===== config.mk =====
export PLATFORM = asap7
export DESIGN_NAME = mult_seq_flat
export DESIGN_NICKNAME = d
export VERILOG_FILES = /design/src/rtl/mult_pkg.sv /design/src/rtl/mult_seq_if.sv /design/src/rtl/cond_neg.sv /design/src/rtl/mult_seq.sv /design/src/flat_wrapper.sv
export SDC_FILE = /design/constraint.sdc
export NUM_CORES = 1
export LEC_CHECK = 0
export BUFFER_PORTS_ARGS = -buffer_cell BUFx2_ASAP7_75t_R
export CAP_MARGIN = 20
export CORE_MARGIN = 1.2
export CORE_UTILIZATION = 55
export CORNER = WC
export DETAILED_ROUTE_END_ITERATION = 10
export PLACE_DENSITY = 0.76
export SYNTH_ARGS = -nofsm -noshare
export SYNTH_HDL_FRONTEND = slang
export SYNTH_SLANG_ARGS = --single-unit

===== constraint.sdc =====
# times in ps, capacitances in fF
create_clock -name clk -period 2060 [get_ports clk]
set_input_delay 206 -clock clk [delete_from_list [all_inputs] [get_ports clk]]
set_output_delay 206 -clock clk [all_outputs]
set_load 2 [all_outputs]

===== src/rtl/mult_pkg.sv =====
// Shared types and helpers for the sequential multiplier.
// State encoding and counter sizing live here so every unit agrees.
package mult_pkg;

    typedef enum logic [1:0] {IDLE, CALC, DONE} mult_state_t;

    // Bit-counter width: enough to hold W-1, never narrower than one bit.
    function automatic int cnt_w(input int w);
        return ($clog2(w) < 1) ? 1 : $clog2(w);
    endfunction

endpackage


===== src/rtl/mult_seq_if.sv =====
// Operand/result handshake bundle for mult_seq.
// The master drives operands and takes results; the slave is the multiplier.
interface mult_seq_if #(parameter int W = 8);

    logic             in_valid;
    logic             in_ready;
    logic [W-1:0]     a;
    logic [W-1:0]     b;
    logic             is_signed;
    logic             out_valid;
    logic             out_ready;
    logic [2*W-1:0]   y;

    modport master (
        output in_valid, a, b, is_signed, out_ready,
        input  in_ready, out_valid, y
    );

    modport slave (
        input  in_valid, a, b, is_signed, out_ready,
        output in_ready, out_valid, y
    );

endinterface


===== src/rtl/cond_neg.sv =====
// Conditional two's-complement negate, used for operand magnitudes
// and for restoring the sign of the final product.
module cond_neg #(parameter int N = 8) (
    input  logic         neg,
    input  logic [N-1:0] x,
    output logic [N-1:0] y
);

    assign y = neg ? (~x + N'(1)) : x;

endmodule


===== src/rtl/mult_seq.sv =====
// Sequential shift-add multiplier, one partial-product row per clock.
// Signed ops multiply magnitudes and negate the result when signs differ.
module mult_seq
    import mult_pkg::*;
#(
    parameter int W = 8
) (
    input  logic        clk,
    input  logic        rst,
    mult_seq_if.slave   bus
);

    localparam int CW = cnt_w(W);

    mult_state_t      state;
    logic [2*W-1:0]   mc;
    logic [W-1:0]     mp;
    logic [2*W-1:0]   acc;
    logic [CW-1:0]    cnt;
    logic             neg;
    logic             rdy_q;
    logic             vld_q;
    logic [2*W-1:0]   y_q;

    logic [W-1:0]     a_mag;
    logic [W-1:0]     b_mag;
    logic [2*W-1:0]   acc_nx;
    logic [2*W-1:0]   y_nx;
    logic             neg_a;
    logic             neg_b;

    assign neg_a = bus.is_signed & bus.a[W-1];
    assign neg_b = bus.is_signed & bus.b[W-1];

    cond_neg #(.N(W)) u_neg_a (
        .neg (neg_a),
        .x   (bus.a),
        .y   (a_mag)
    );

    cond_neg #(.N(W)) u_neg_b (
        .neg (neg_b),
        .x   (bus.b),
        .y   (b_mag)
    );

    assign acc_nx = acc + (mp[0] ? mc : '0);

    cond_neg #(.N(2*W)) u_neg_y (
        .neg (neg),
        .x   (acc_nx),
        .y   (y_nx)
    );

    assign bus.in_ready  = rdy_q;
    assign bus.out_valid = vld_q;
    assign bus.y         = y_q;

    // Control FSM with datapath registers; handshake outputs are registered.
    always_ff @(posedge clk) begin
        if (rst) begin
            state <= IDLE;
            rdy_q <= 1'b1;
            vld_q <= 1'b0;
            y_q   <= '0;
            acc   <= '0;
            cnt   <= '0;
            neg   <= 1'b0;
            mc    <= '0;
            mp    <= '0;
        end else begin
            unique case (state)
                IDLE: begin
                    if (bus.in_valid) begin
                        mc    <= {{W{1'b0}}, a_mag};
                        mp    <= b_mag;
                        neg   <= neg_a ^ neg_b;
                        acc   <= '0;
                        cnt   <= CW'(W - 1);
                        rdy_q <= 1'b0;
                        state <= CALC;
                    end
                end
                CALC: begin
                    acc <= acc_nx;
                    mc  <= mc << 1;
                    mp  <= mp >> 1;
                    cnt <= cnt - CW'(1);
                    if (cnt == '0) begin
                        y_q   <= y_nx;
                        vld_q <= 1'b1;
                        state <= DONE;
                    end
                end
                DONE: begin
                    if (bus.out_ready) begin
                        vld_q <= 1'b0;
                        rdy_q <= 1'b1;
                        state <= IDLE;
                    end
                end
                default: begin
                    vld_q <= 1'b0;
                    rdy_q <= 1'b1;
                    state <= IDLE;
                end
            endcase
        end
    end

endmodule


===== src/flat_wrapper.sv =====
// flat-port wrapper written by rule: the top's interface ports become plain ports
module mult_seq_flat import mult_pkg::*;
#(
    parameter int W = 8
)
  (clk, rst, bus_in_valid, bus_a, bus_b, bus_is_signed, bus_out_ready, bus_in_ready, bus_out_valid, bus_y);
  mult_seq_if #(.W(W)) bus_i ();
  input  logic clk;
  input  logic rst;
  input wire logic [$bits(bus_i.in_valid)-1:0] bus_in_valid;
  input wire logic [$bits(bus_i.a)-1:0] bus_a;
  input wire logic [$bits(bus_i.b)-1:0] bus_b;
  input wire logic [$bits(bus_i.is_signed)-1:0] bus_is_signed;
  input wire logic [$bits(bus_i.out_ready)-1:0] bus_out_ready;
  output wire logic [$bits(bus_i.in_ready)-1:0] bus_in_ready;
  output wire logic [$bits(bus_i.out_valid)-1:0] bus_out_valid;
  output wire logic [$bits(bus_i.y)-1:0] bus_y;
  assign bus_i.in_valid = bus_in_valid;
  assign bus_i.a = bus_a;
  assign bus_i.b = bus_b;
  assign bus_i.is_signed = bus_is_signed;
  assign bus_i.out_ready = bus_out_ready;
  assign bus_in_ready = bus_i.in_ready;
  assign bus_out_valid = bus_i.out_valid;
  assign bus_y = bus_i.y;
  mult_seq #(.W(W)) u_core (.clk(clk), .rst(rst), .bus(bus_i));
endmodule

== Word-level counts from Yosys, hierarchy flattened ==
Cells that the tools add are included.

* Bits in registers: 64
* Latch bits: 0
* Memory bits (writable): 0
* Bits in read-only memories: 0
* Input bits: 21
* Memories kept: 0

* $add $sub $neg: 5
* Multiply operators: 0
* Divide/modulo/power cells: 0
* Order comparisons: 0
* Equality and inequality tests: 5
* Shifts and indexed selects: 0
* Mux-type cells: 22
* Bitwise logic cells: 8
* Reductions and logical operators: 9

{| class="wikitable"
|+ Operators by type and width
! cell !! count
|-
| two-way mux 16 bit || 4
|-
| case mux 16 bit (2 select lines) || 2
|-
| two-way mux 8 bit || 3
|-
| adder 16 x 1 -> 16 bit (second input constant) || 1
|-
| adder 16 bit || 1
|-
| adder 8 x 1 -> 8 bit (second input constant) || 2
|-
| inverter 16 bit || 1
|-
| inverter 8 bit || 2
|-
| case mux 8 bit (2 select lines) || 1
|-
| AND reduction 3 bit || 3
|-
| two-way mux 2 bit || 3
|-
| case mux 1 bit (3 select lines) || 2
|-
| case mux 2 bit (3 select lines) || 1
|-
| case mux 3 bit (2 select lines) || 1
|-
| AND reduction 2 bit || 3
|-
| two-way mux 1 bit || 4
|-
| inequality test 2 bit (second input constant) || 2
|-
| zero test 3 bit || 1
|-
| two-way mux 3 bit || 1
|-
| subtractor 3 x 1 -> 3 bit (second input constant) || 1
|-
| bitwise AND 1 bit || 2
|-
| == test 2 x 1 -> 1 bit (second input constant) || 1
|-
| == test 2 bit (second input constant) || 1
|-
| zero test 2 bit || 1
|-
| other kinds (4) || 5
|}

== Depth between registers and ports, before layout ==
Gate-level depths: netlist of run 1.

* Depth in word-level cells: 5
* Gate-level depth with buffers: 17

== Modules after synthesis ==
From an unflattened synthesis of run 1, not the netlist that was laid out.

* Cells, all modules: 637
* Area total of the unflattened synthesis: 77.901 um^2

{| class="wikitable"
|+ By module, submodules not included
! module !! times used !! cells each !! area each (um^2)
|-
| mult_seq || 1 || 553 || 67.943
|-
| cond_neg at u_core.u_neg_y || 1 || 44 || 5.263
|-
| cond_neg at u_core.u_neg_a ... || 2 || 20 || 2.347
|}

== Least setup slack after synthesis of run 1 ==
Ideal clock, no wire load.

* Path type: register to register
* Start point: register u_core.mp[0]
* End point: register u_core.y_q[12] (netlist: u_core.bus.y[12])
* Library setup time: 26.9 ps
* Arrival time: 799.7 ps
* Data required time: 2033.1 ps
* Path slack: 1233.4 ps
* Cell stages (with the launch flop): 18
* Clock period less this slack: 826.6 ps
* Cells stage by stage: DFFHQNx1 -> BUFx12f -> BUFx12f -> BUFx12f -> BUFx3 -> OR2x2 -> BUFx2 -> FAx1 -> AO21x1 -> AOI211x1 -> XNOR2x2 -> AND3x2 -> AND5x2 -> AND3x2 -> AO21x2 -> XOR2x1 -> OA211x2 -> BUFx6f

* Word-level cells in the longest chain between the ends: 5

{| class="wikitable"
|+ Ends and longest elaborated chain
! item !! RTL line !! text
|-
| start, declared || mult_seq.sv:17 || <nowiki>logic [W-1:0] mp;</nowiki>
|-
| start signal, assigned || mult_seq.sv:76 || <nowiki>mp <= b_mag;</nowiki>
|-
| start signal, assigned || mult_seq.sv:87 || <nowiki>mp <= mp >> 1;</nowiki>
|-
| two-way mux 16 bit (*) || mult_seq.sv:47 || <nowiki>assign acc_nx = acc + (mp[0] ? mc : '0);</nowiki>
|-
| adder 16 bit (*) || mult_seq.sv:47 ||
|-
| inverter 16 bit || cond_neg.sv:9 || <nowiki>assign y = neg ? (~x + N'(1)) : x;</nowiki>
|-
| adder 16 x 1 -> 16 bit || cond_neg.sv:9 ||
|-
| two-way mux 16 bit (*) || cond_neg.sv:9 ||
|-
| end signal, assigned || mult_seq.sv:90 || <nowiki>y_q <= y_nx;</nowiki>
|-
| end, declared || mult_seq.sv:23 || <nowiki>logic [2*W-1:0] y_q;</nowiki>
|}

Every way passes the cells marked *; elsewhere a longest branch is shown, timed or not.
A chain may end at the register's enable or synchronous reset.

== Worst setup path in the final report of run 1 ==
Ends and elaborated chain as after synthesis.

==> summary.log, run 1 <==
[outcome] result of the run complete, no violations
[pwr] worst ir drop on vdd 0.5263 mV
[pwr] power per standard cell area 990.8 nW/um^2
[global_route] largest net degree at the start of global routing 49
[global_route] vias in the first global route 4561
[yosys] share of the synthesized area in the top cell type 25.37%
[sta] setup tns final 0 ps
[setup_path] data arrival time of the worst path 857 ps
[sta] count of endpoints failing hold in the final timing report 0
[yosys] Post-Syn Area 73.57 um^2
[cts] Worst-Skew Late Latency 94 ps
[floorplanning] placeable core area 130.4 um^2
[cts] Clock transition at path regs 35 ps
[floorplanning] top-level port count 39
[floorplanning] row count 42
[yosys] Syn. warnings 1
[setup_path] critical path type reg2reg
[pwr] Net Switching 21.45 uW
[route] routed wire length 1289 um
[sta] worst-case clock skew 8.069 ps
[yosys] most frequently used flop master after synthesis DFFHQNx1_ASAP7_75t_R
[sta] fin crit period 786.0 ps
[cts] TritonCTS clock tree done
[placement] cell area reported after detailed placement 73.48 um^2
[route] Detail Route M3 WL 668 um
[floorplanning] Initial Util 56.41%
[global_route] grt M4 use 3.214%
[pwr] internal power 52.21 uW
[yosys] number of instances in the synthesized netlist 560
[route] mean number of vias per cell 7.486
[pwr] fraction of power consumed by the clock network 30.6%
[setup_path] crit end category flip-flop
[min_path] min-delay worst type reg2reg
[sta] unrepaired setup endpoints after global routing false
[placement] detailed placement HPWL 957.1 um
[global_route] remaining global-route overflow 0
[route] number of remaining DRC errors 0
[sta] final critical-path share of the clock period 38.15%
[route] Vias 4776
[setup_path] startpoint type of the worst setup path flip-flop
[cts] cts hold-fix bufs 0
[placement] number of buffer cells added on primary ports 38
[global_route] wire length of the first global-routing pass 2130 um
[route] DRT Pass-1 Iters 4
[global_route] GRT Max-Usage Layer M2
[flow_run] Max-cap violations 0
[cts] CTS Buf Count 9
[cts] post-CTS setup buffer count 0
[finish] total area of multi-input combinational cells 47.14 um^2
[floorplanning] die outline height 13.97 um
[finish] final core utilization 57.77%
[sta] count of pins over their slew limit 0
[sta] transition at the pin with the smallest max-transition slack 247.2 ps
[yosys] syn avg cell area 0.1314 um^2
[yosys] register bit total from synthesis 64
[cts] CTS Sinks 64
[cts] CTS root buffer BUFx4_ASAP7_75t_R
[cts] cts repair resizes 0
[yosys] count of different cell masters after synthesis 46
[yosys] synth top area cells DFFHQNx1_ASAP7_75t_R (25%), XNOR2x2_ASAP7_75t_R (8.1%), OAI22x1_ASAP7_75t_R (5.2%)
[sta] total of endpoints with negative setup slack in the final report 0
[global_route] global routing usage on M3 17.54%
[finish] Storage cell area 18.68 um^2
[global_route] M2 track demand over resource in global routing 17.78%
[route] Avg WL per Cell 2.020 um
[sta] maximum achievable frequency 1272 MHz
[floorplanning] die area 195.0 um^2
[yosys] sequential-to-total area share from yosys stat 25.37%
[setup_path] required time at the endpoint of the critical path 2132 ps
[floorplanning] DIE WIDTH 13.97 um
[finish] nets@finish 571
[yosys] largest area contributor in the netlist DFFHQNx1_ASAP7_75t_R
[setup_path] highest fanout seen on the critical path 29
[yosys] number of nets in the synthesized netlist 582
[route] initial DRC count 131
[route] number of routed nets with antenna violations 0
[pwr] Comb power frac 24.3%
[finish] post-route cell area 75.35 um^2
[pwr] switching part of the total 28.73%
[global_route] Total Routing Usage GR 8.307%
[finish] diode insertion count for antenna repair 0
[finish] fraction of layout instances using a drive strength above 1 46.93%
[route] WL M2 497 um
[route] sum of M4 wire segment lengths after detailed routing 101 um
[pwr] Pwr Total 74.66 uW
[yosys] post-synthesis async set-or-reset flop share 0%
[pwr] leakage dissipation 0.9936 uW
[pwr] sequential power share 45.1%
[cts] number of levels the H-tree was split into 3
[finish] Syn-to-layout area delta 2.417%
[cts] largest buffer count on any clock path 2
[finish] number of inserted filler cells in the final layout 657
[placement] routability congestion estimate from global placement 0.5700
[sta] Rel. slew slack 22.75%
[sta] hold slack 85.73 ps
synthesized netlist by cell type (4+ instances only):
master                instances
DFFHQNx1_ASAP7_75t_R         64
BUFx2_ASAP7_75t_R            48
INVx1_ASAP7_75t_R            48
AND2x2_ASAP7_75t_R           37
XNOR2x2_ASAP7_75t_R          37
NOR2x1_ASAP7_75t_R           29
OAI22x1_ASAP7_75t_R          26
AO21x1_ASAP7_75t_R           25
OR2x2_ASAP7_75t_R            25
AND3x1_ASAP7_75t_R           24
OA211x2_ASAP7_75t_R          24
XOR2x2_ASAP7_75t_R           19
NAND2x1_ASAP7_75t_R          16
OA222x2_ASAP7_75t_R          13
OR3x1_ASAP7_75t_R            13
OA21x2_ASAP7_75t_R           11
MAJx2_ASAP7_75t_R             9
AO31x2_ASAP7_75t_R            7
AO32x1_ASAP7_75t_R            7
OAI21x1_ASAP7_75t_R           7
AOI211x1_ASAP7_75t_R          6
AOI21x1_ASAP7_75t_R           6
BUFx3_ASAP7_75t_R             6
NAND3x1_ASAP7_75t_R           6
OA31x2_ASAP7_75t_R            5
XNOR2x1_ASAP7_75t_R           5
AND4x1_ASAP7_75t_R            4
BUFx4f_ASAP7_75t_R            4
metal layers:
| metal | up-vias | part of all wire (%) |
|---|---|---|
| M7 | - | 0 |
| M6 | 0 | 0 |
| M5 | 0 | 1.6 |
| M4 | 27 | 7.8 |
| M3 | 207 | 52 |
| M2 | 2658 | 39 |
| M1 | 1884 | - |
per-stage QoR:
step                      setup WS (ps)  std cells
final                              1274        638
after global routing               1252        638
after CTS                          1276        638
after detailed placement           1282        622
after global placement             1295        622
after floorplan                    1233        560
path summary, 6_finish.rpt:
path                                                    start                       endpoint  slack, ps  depth (start not counted)
worst max-delay path                u_core.mp[0]$_SDFFE_PP0P_  u_core.bus.y[12]$_SDFFE_PP0P_       1274                         11
worst min-delay path            u_core.bus.y[11]$_SDFFE_PP0P_  u_core.bus.y[11]$_SDFFE_PP0P_         86                          1
worst max register to register      u_core.mp[0]$_SDFFE_PP0P_  u_core.bus.y[12]$_SDFFE_PP0P_       1274                         11
worst min register to register  u_core.bus.y[11]$_SDFFE_PP0P_  u_core.bus.y[11]$_SDFFE_PP0P_         86                          1
sequential cells by signal (all words and copies together), names as in the netlist:
register and flops:
u_core.neg 1, u_core.mc 16, u_core.acc 16, u_core.cnt 3, u_core.mp 8, u_core.bus.out_valid 1
u_core.state 2, u_core.bus.in_ready 1, u_core.bus.y 16
kinds of logic after synthesis:
kind of cell	after synthesis	synth area share (%)
buffers and inverters	112	10.56
adders and majority gates	10	1.883
DFF	64	25.37
xor gates and xnor gates	63	13.87
AOI/OAI and AO/OA	146	26.73
and+or+nand+nor	165	21.58
worst max-delay path: stages, from the launching register on:
cell and delay [ps]:
DFFHQNx2_ASAP7_75t_R 109, BUFx2_ASAP7_75t_R 132, INVx5_ASAP7_75t_R 46, OA211x2_ASAP7_75t_R 73, AOI211x1_ASAP7_75t_R 48, XNOR2x2_ASAP7_75t_R 62, AND3x2_ASAP7_75t_R 54, AND5x2_ASAP7_75t_R 72
AND3x2_ASAP7_75t_R 51, AO21x2_ASAP7_75t_R 36, XOR2x1_ASAP7_75t_R 31, OA211x2_ASAP7_75t_R 41
layout make-up:
class                           count  share of cell area, %
Clock buffer                       15                  2.380
Tap cell                           84                  3.251
Clock inverter                      1                0.09675
Multi-Input combinational cell    384                  62.56
Sequential cell                    64                  24.79
Inverter                           49                  2.941
Timing Repair Buffer               41                  3.986
cell usage in the layout (no fill, tap or decap), types with 2 or more instances in the layout:
| master | n |
|---|---|
| AND2x2_ASAP7_75t_R | 37 |
| AND3x1_ASAP7_75t_R | 24 |
| AND3x2_ASAP7_75t_R | 2 |
| AND4x1_ASAP7_75t_R | 4 |
| AND5x2_ASAP7_75t_R | 2 |
| AO211x2_ASAP7_75t_R | 2 |
| AO21x1_ASAP7_75t_R | 25 |
| AO21x2_ASAP7_75t_R | 2 |
| AO221x1_ASAP7_75t_R | 3 |
| AO31x2_ASAP7_75t_R | 7 |
| AO32x1_ASAP7_75t_R | 7 |
| AOI211x1_ASAP7_75t_R | 6 |
| AOI21x1_ASAP7_75t_R | 6 |
| BUFx10_ASAP7_75t_R | 3 |
| BUFx2_ASAP7_75t_R | 42 |
| BUFx4_ASAP7_75t_R | 9 |
| DFFHQNx1_ASAP7_75t_R | 63 |
| INVx1_ASAP7_75t_R | 47 |
| MAJx2_ASAP7_75t_R | 9 |
| NAND2x1_ASAP7_75t_R | 16 |
| NAND3x1_ASAP7_75t_R | 6 |
| NOR2x1_ASAP7_75t_R | 29 |
| NOR2x2_ASAP7_75t_R | 2 |
| OA211x2_ASAP7_75t_R | 24 |
| OA21x2_ASAP7_75t_R | 11 |
| OA222x2_ASAP7_75t_R | 13 |
| OA31x2_ASAP7_75t_R | 5 |
| OAI21x1_ASAP7_75t_R | 7 |
| OAI22x1_ASAP7_75t_R | 26 |
| OR2x2_ASAP7_75t_R | 25 |
| OR3x1_ASAP7_75t_R | 13 |
| XNOR2x1_ASAP7_75t_R | 5 |
| XNOR2x2_ASAP7_75t_R | 37 |
| XOR2x1_ASAP7_75t_R | 2 |
| XOR2x2_ASAP7_75t_R | 19 |
power groups by stage:
stage	Clock, uW	Sequential [uW]	Combinational [uW]
floorplan	0	33.8	18.3
global placement	0	34.7	18.0
detailed placement	0	34.8	18.1
CTS	23.2	33.6	18.2
global route	24.1	33.8	19.0
finish	22.9	33.6	18.1
Note: power is estimated with default switching activity, not from simulation.
==> run 2: changes to the inputs <==
- clock period: 2060 -> 790 ps (I/O delays scaled with it)
==> summary.log, run 2 (synthesis results as in run 1) <==
[outcome] result of the run complete, no violations
[setup_path] maximum single-stage delay on the critical path 103 ps
[setup_path] crit end category flip-flop
[setup_path] startpoint type of the worst setup path flip-flop
[cts] number of levels the H-tree was split into 3
[cts] post-CTS setup buffer count 0
[sta] count of endpoints failing hold in the final timing report 0
[sta] count of pins over their slew limit 0
[cts] CTS root buffer BUFx4_ASAP7_75t_R
[cts] largest buffer count on any clock path 2
[sta] unrepaired setup endpoints after global routing false
[sta] total of endpoints with negative setup slack in the final report 0
[placement] number of buffer cells added on primary ports 38
[sta] Rel. slew slack 24.82%
[setup_path] data arrival time of the worst path 802 ps
[setup_path] required time at the endpoint of the critical path 860 ps
[pwr] Net Switching 54.79 uW
[route] initial DRC count 120
[global_route] vias in the first global route 4464
[setup_path] Worst setup startpoint u_core.mp[0]$_SDFFE_PP0P_
[sta] setup tns final 0 ps
[sta] worst-case clock skew 6.473 ps
[floorplanning] die outline height 13.97 um
[pwr] internal power 133.9 uW
[route] Avg WL per Cell 1.911 um
[pwr] sequential power share 46.1%
[sta] hold slack 23.25 ps
[floorplanning] Initial Util 56.41%
[placement] detailed placement HPWL 922 um
[route] mean number of vias per cell 7.347
[global_route] wire length of the first global-routing pass 2037 um
[route] Vias 4680
[pwr] worst ir drop on vdd 1.297 mV
[sta] transition at the pin with the smallest max-transition slack 240.6 ps
[min_path] HP Start bus_out_ready
[finish] fraction of layout instances using a drive strength above 1 46.84%
[floorplanning] row count 42
[cts] Clock transition at path regs 33 ps
[pwr] switching part of the total 28.89%
[sta] fin crit period 731.6 ps
[finish] number of inserted filler cells in the final layout 637
[sta] final critical-path share of the clock period 92.60%
[cts] cts hold-fix bufs 0
[floorplanning] DIE WIDTH 13.97 um
[route] DRT Pass-1 Iters 4
[pwr] fraction of power consumed by the clock network 29.6%
[setup_path] Largest delay share family, worst path compound AO/OA/AOI/OAI gates
[finish] Syn-to-layout area delta 2.417%
[flow_run] Max-cap violations 0
[finish] nets@finish 571
[cts] TritonCTS clock tree done
[global_route] Total Routing Usage GR 7.875%
[setup_path] worst flop-to-flop path startpoint u_core.mp[0]$_SDFFE_PP0P_
[finish] diode insertion count for antenna repair 0
[setup_path] slowest stage cell on the critical path DFFHQNx2_ASAP7_75t_R
[setup_path] critical path type reg2reg
[global_route] remaining global-route overflow 0
[cts] Worst-Skew Late Latency 92 ps
[sta] maximum achievable frequency 1367 MHz
[setup_path] Worst path most repeated cell AO21x2_ASAP7_75t_R
[floorplanning] die area 195.0 um^2
[global_route] largest net degree at the start of global routing 49
[placement] routability congestion estimate from global placement 0.5663
[floorplanning] top-level port count 39
[floorplanning] placeable core area 130.4 um^2
[cts] CTS Sinks 64
[cts] CTS Buf Count 9
[finish] most common library cell in the layout ignoring fill and taps DFFHQNx1_ASAP7_75t_R
[min_path] min-delay worst type in2reg
[route] routed wire length 1217 um
[pwr] leakage dissipation 0.9925 uW
[pwr] Comb power frac 24.2%
[setup_path] worst reg2reg setup slack 58 ps
[finish] most frequent cells in the layout DFFHQNx1_ASAP7_75t_R (63), INVx1_ASAP7_75t_R (47), BUFx2_ASAP7_75t_R (39)
[route] number of remaining DRC errors 0
[setup_path] buffers plus inverters on the worst setup path 1
[setup_path] highest fanout seen on the critical path 30
[route] number of routed nets with antenna violations 0
[finish] total area of multi-input combinational cells 47.24 um^2
[cts] cts repair resizes 0
[setup_path] worst path cell trace BUFx3 > NOR2x1 > XNOR2x1 > AO32x1 > AO21x2 > XOR2x2 > AND5x2 > AND3x2 > AO21x2 > XOR2x1 > OA211x2
[pwr] power per standard cell area 2517 nW/um^2
[finish] Storage cell area 18.68 um^2
==> run 2: changes by cell type in the layout (fill, tap and decap cells not counted) <==
cell                change
BUFx2_ASAP7_75t_R       -3
BUFx4f_ASAP7_75t_R      +2
AND3x2_ASAP7_75t_R      -1
AND3x4_ASAP7_75t_R      +1
BUFx10_ASAP7_75t_R      -1
BUFx3_ASAP7_75t_R       +1
==> run 2: final cells by class <==
class	instances	share of cell area, %
Clock inverter	1	0.09675
Tap cell	84	3.251
Clock buffer	14	2.225
Sequential cell	64	24.79
Multi-Input combinational cell	384	62.69
Timing Repair Buffer	41	4.005
Inverter	49	2.941
==> run 2: final timing paths <==
| check | cells past startpoint | endpoint |
|---|---|---|
| max | 11 | u_core.bus.y[12]$_SDFFE_PP0P_ |
| max reg2reg | 11 | u_core.bus.y[12]$_SDFFE_PP0P_ |
| min reg2reg | 1 | u_core.bus.y[11]$_SDFFE_PP0P_ |
| min | 3 | u_core.state[1]$_SDFFE_PP0P_ |
==> run 2: layer usage <==
layer | up-vias | global-route usage [%] | routed length (um)
M1 | 1884 | - | -
M2 | 2567 | 17.23 | 477
M3 | 194 | 16.53 | 627
M4 | 35 | 2.319 | 85
M5 | 0 | 1.977 | 26
M6 | 0 | 0 | 0
M7 | - | 0 | 0
==> run 2: power groups by stage <==
stage | combinational [uW] | sequential [uW] | clock (uW)
detailed placement | 46.1 | 90.3 | 0
finish | 45.9 | 87.5 | 56.2
floorplan | 47.0 | 87.7 | 0
global route | 48.3 | 87.8 | 59.2
CTS | 46.2 | 87.5 | 57.0
global placement | 45.6 | 90.2 | 0
==> run 2: metrics by stage <==
step	std cells	total power, uW	instance area, um^2	util [%]	setup WS [ps]
global placement	622	135.8	73.60	56.43	71.29
detailed placement	622	136.4	73.60	56.43	59.78
CTS	637	190.7	75.35	57.77	56.31
global route	637	195.2	75.35	57.77	42.51
floorplan	560	134.8	73.89	-	1.158
finish	637	189.6	75.35	57.77	58.44
==> run 2: tightest hold or removal path, cell delays in order <==
cell,delay (ps)
BUFx2_ASAP7_75t_R,21
OR3x1_ASAP7_75t_R,25
AOI21x1_ASAP7_75t_R,13
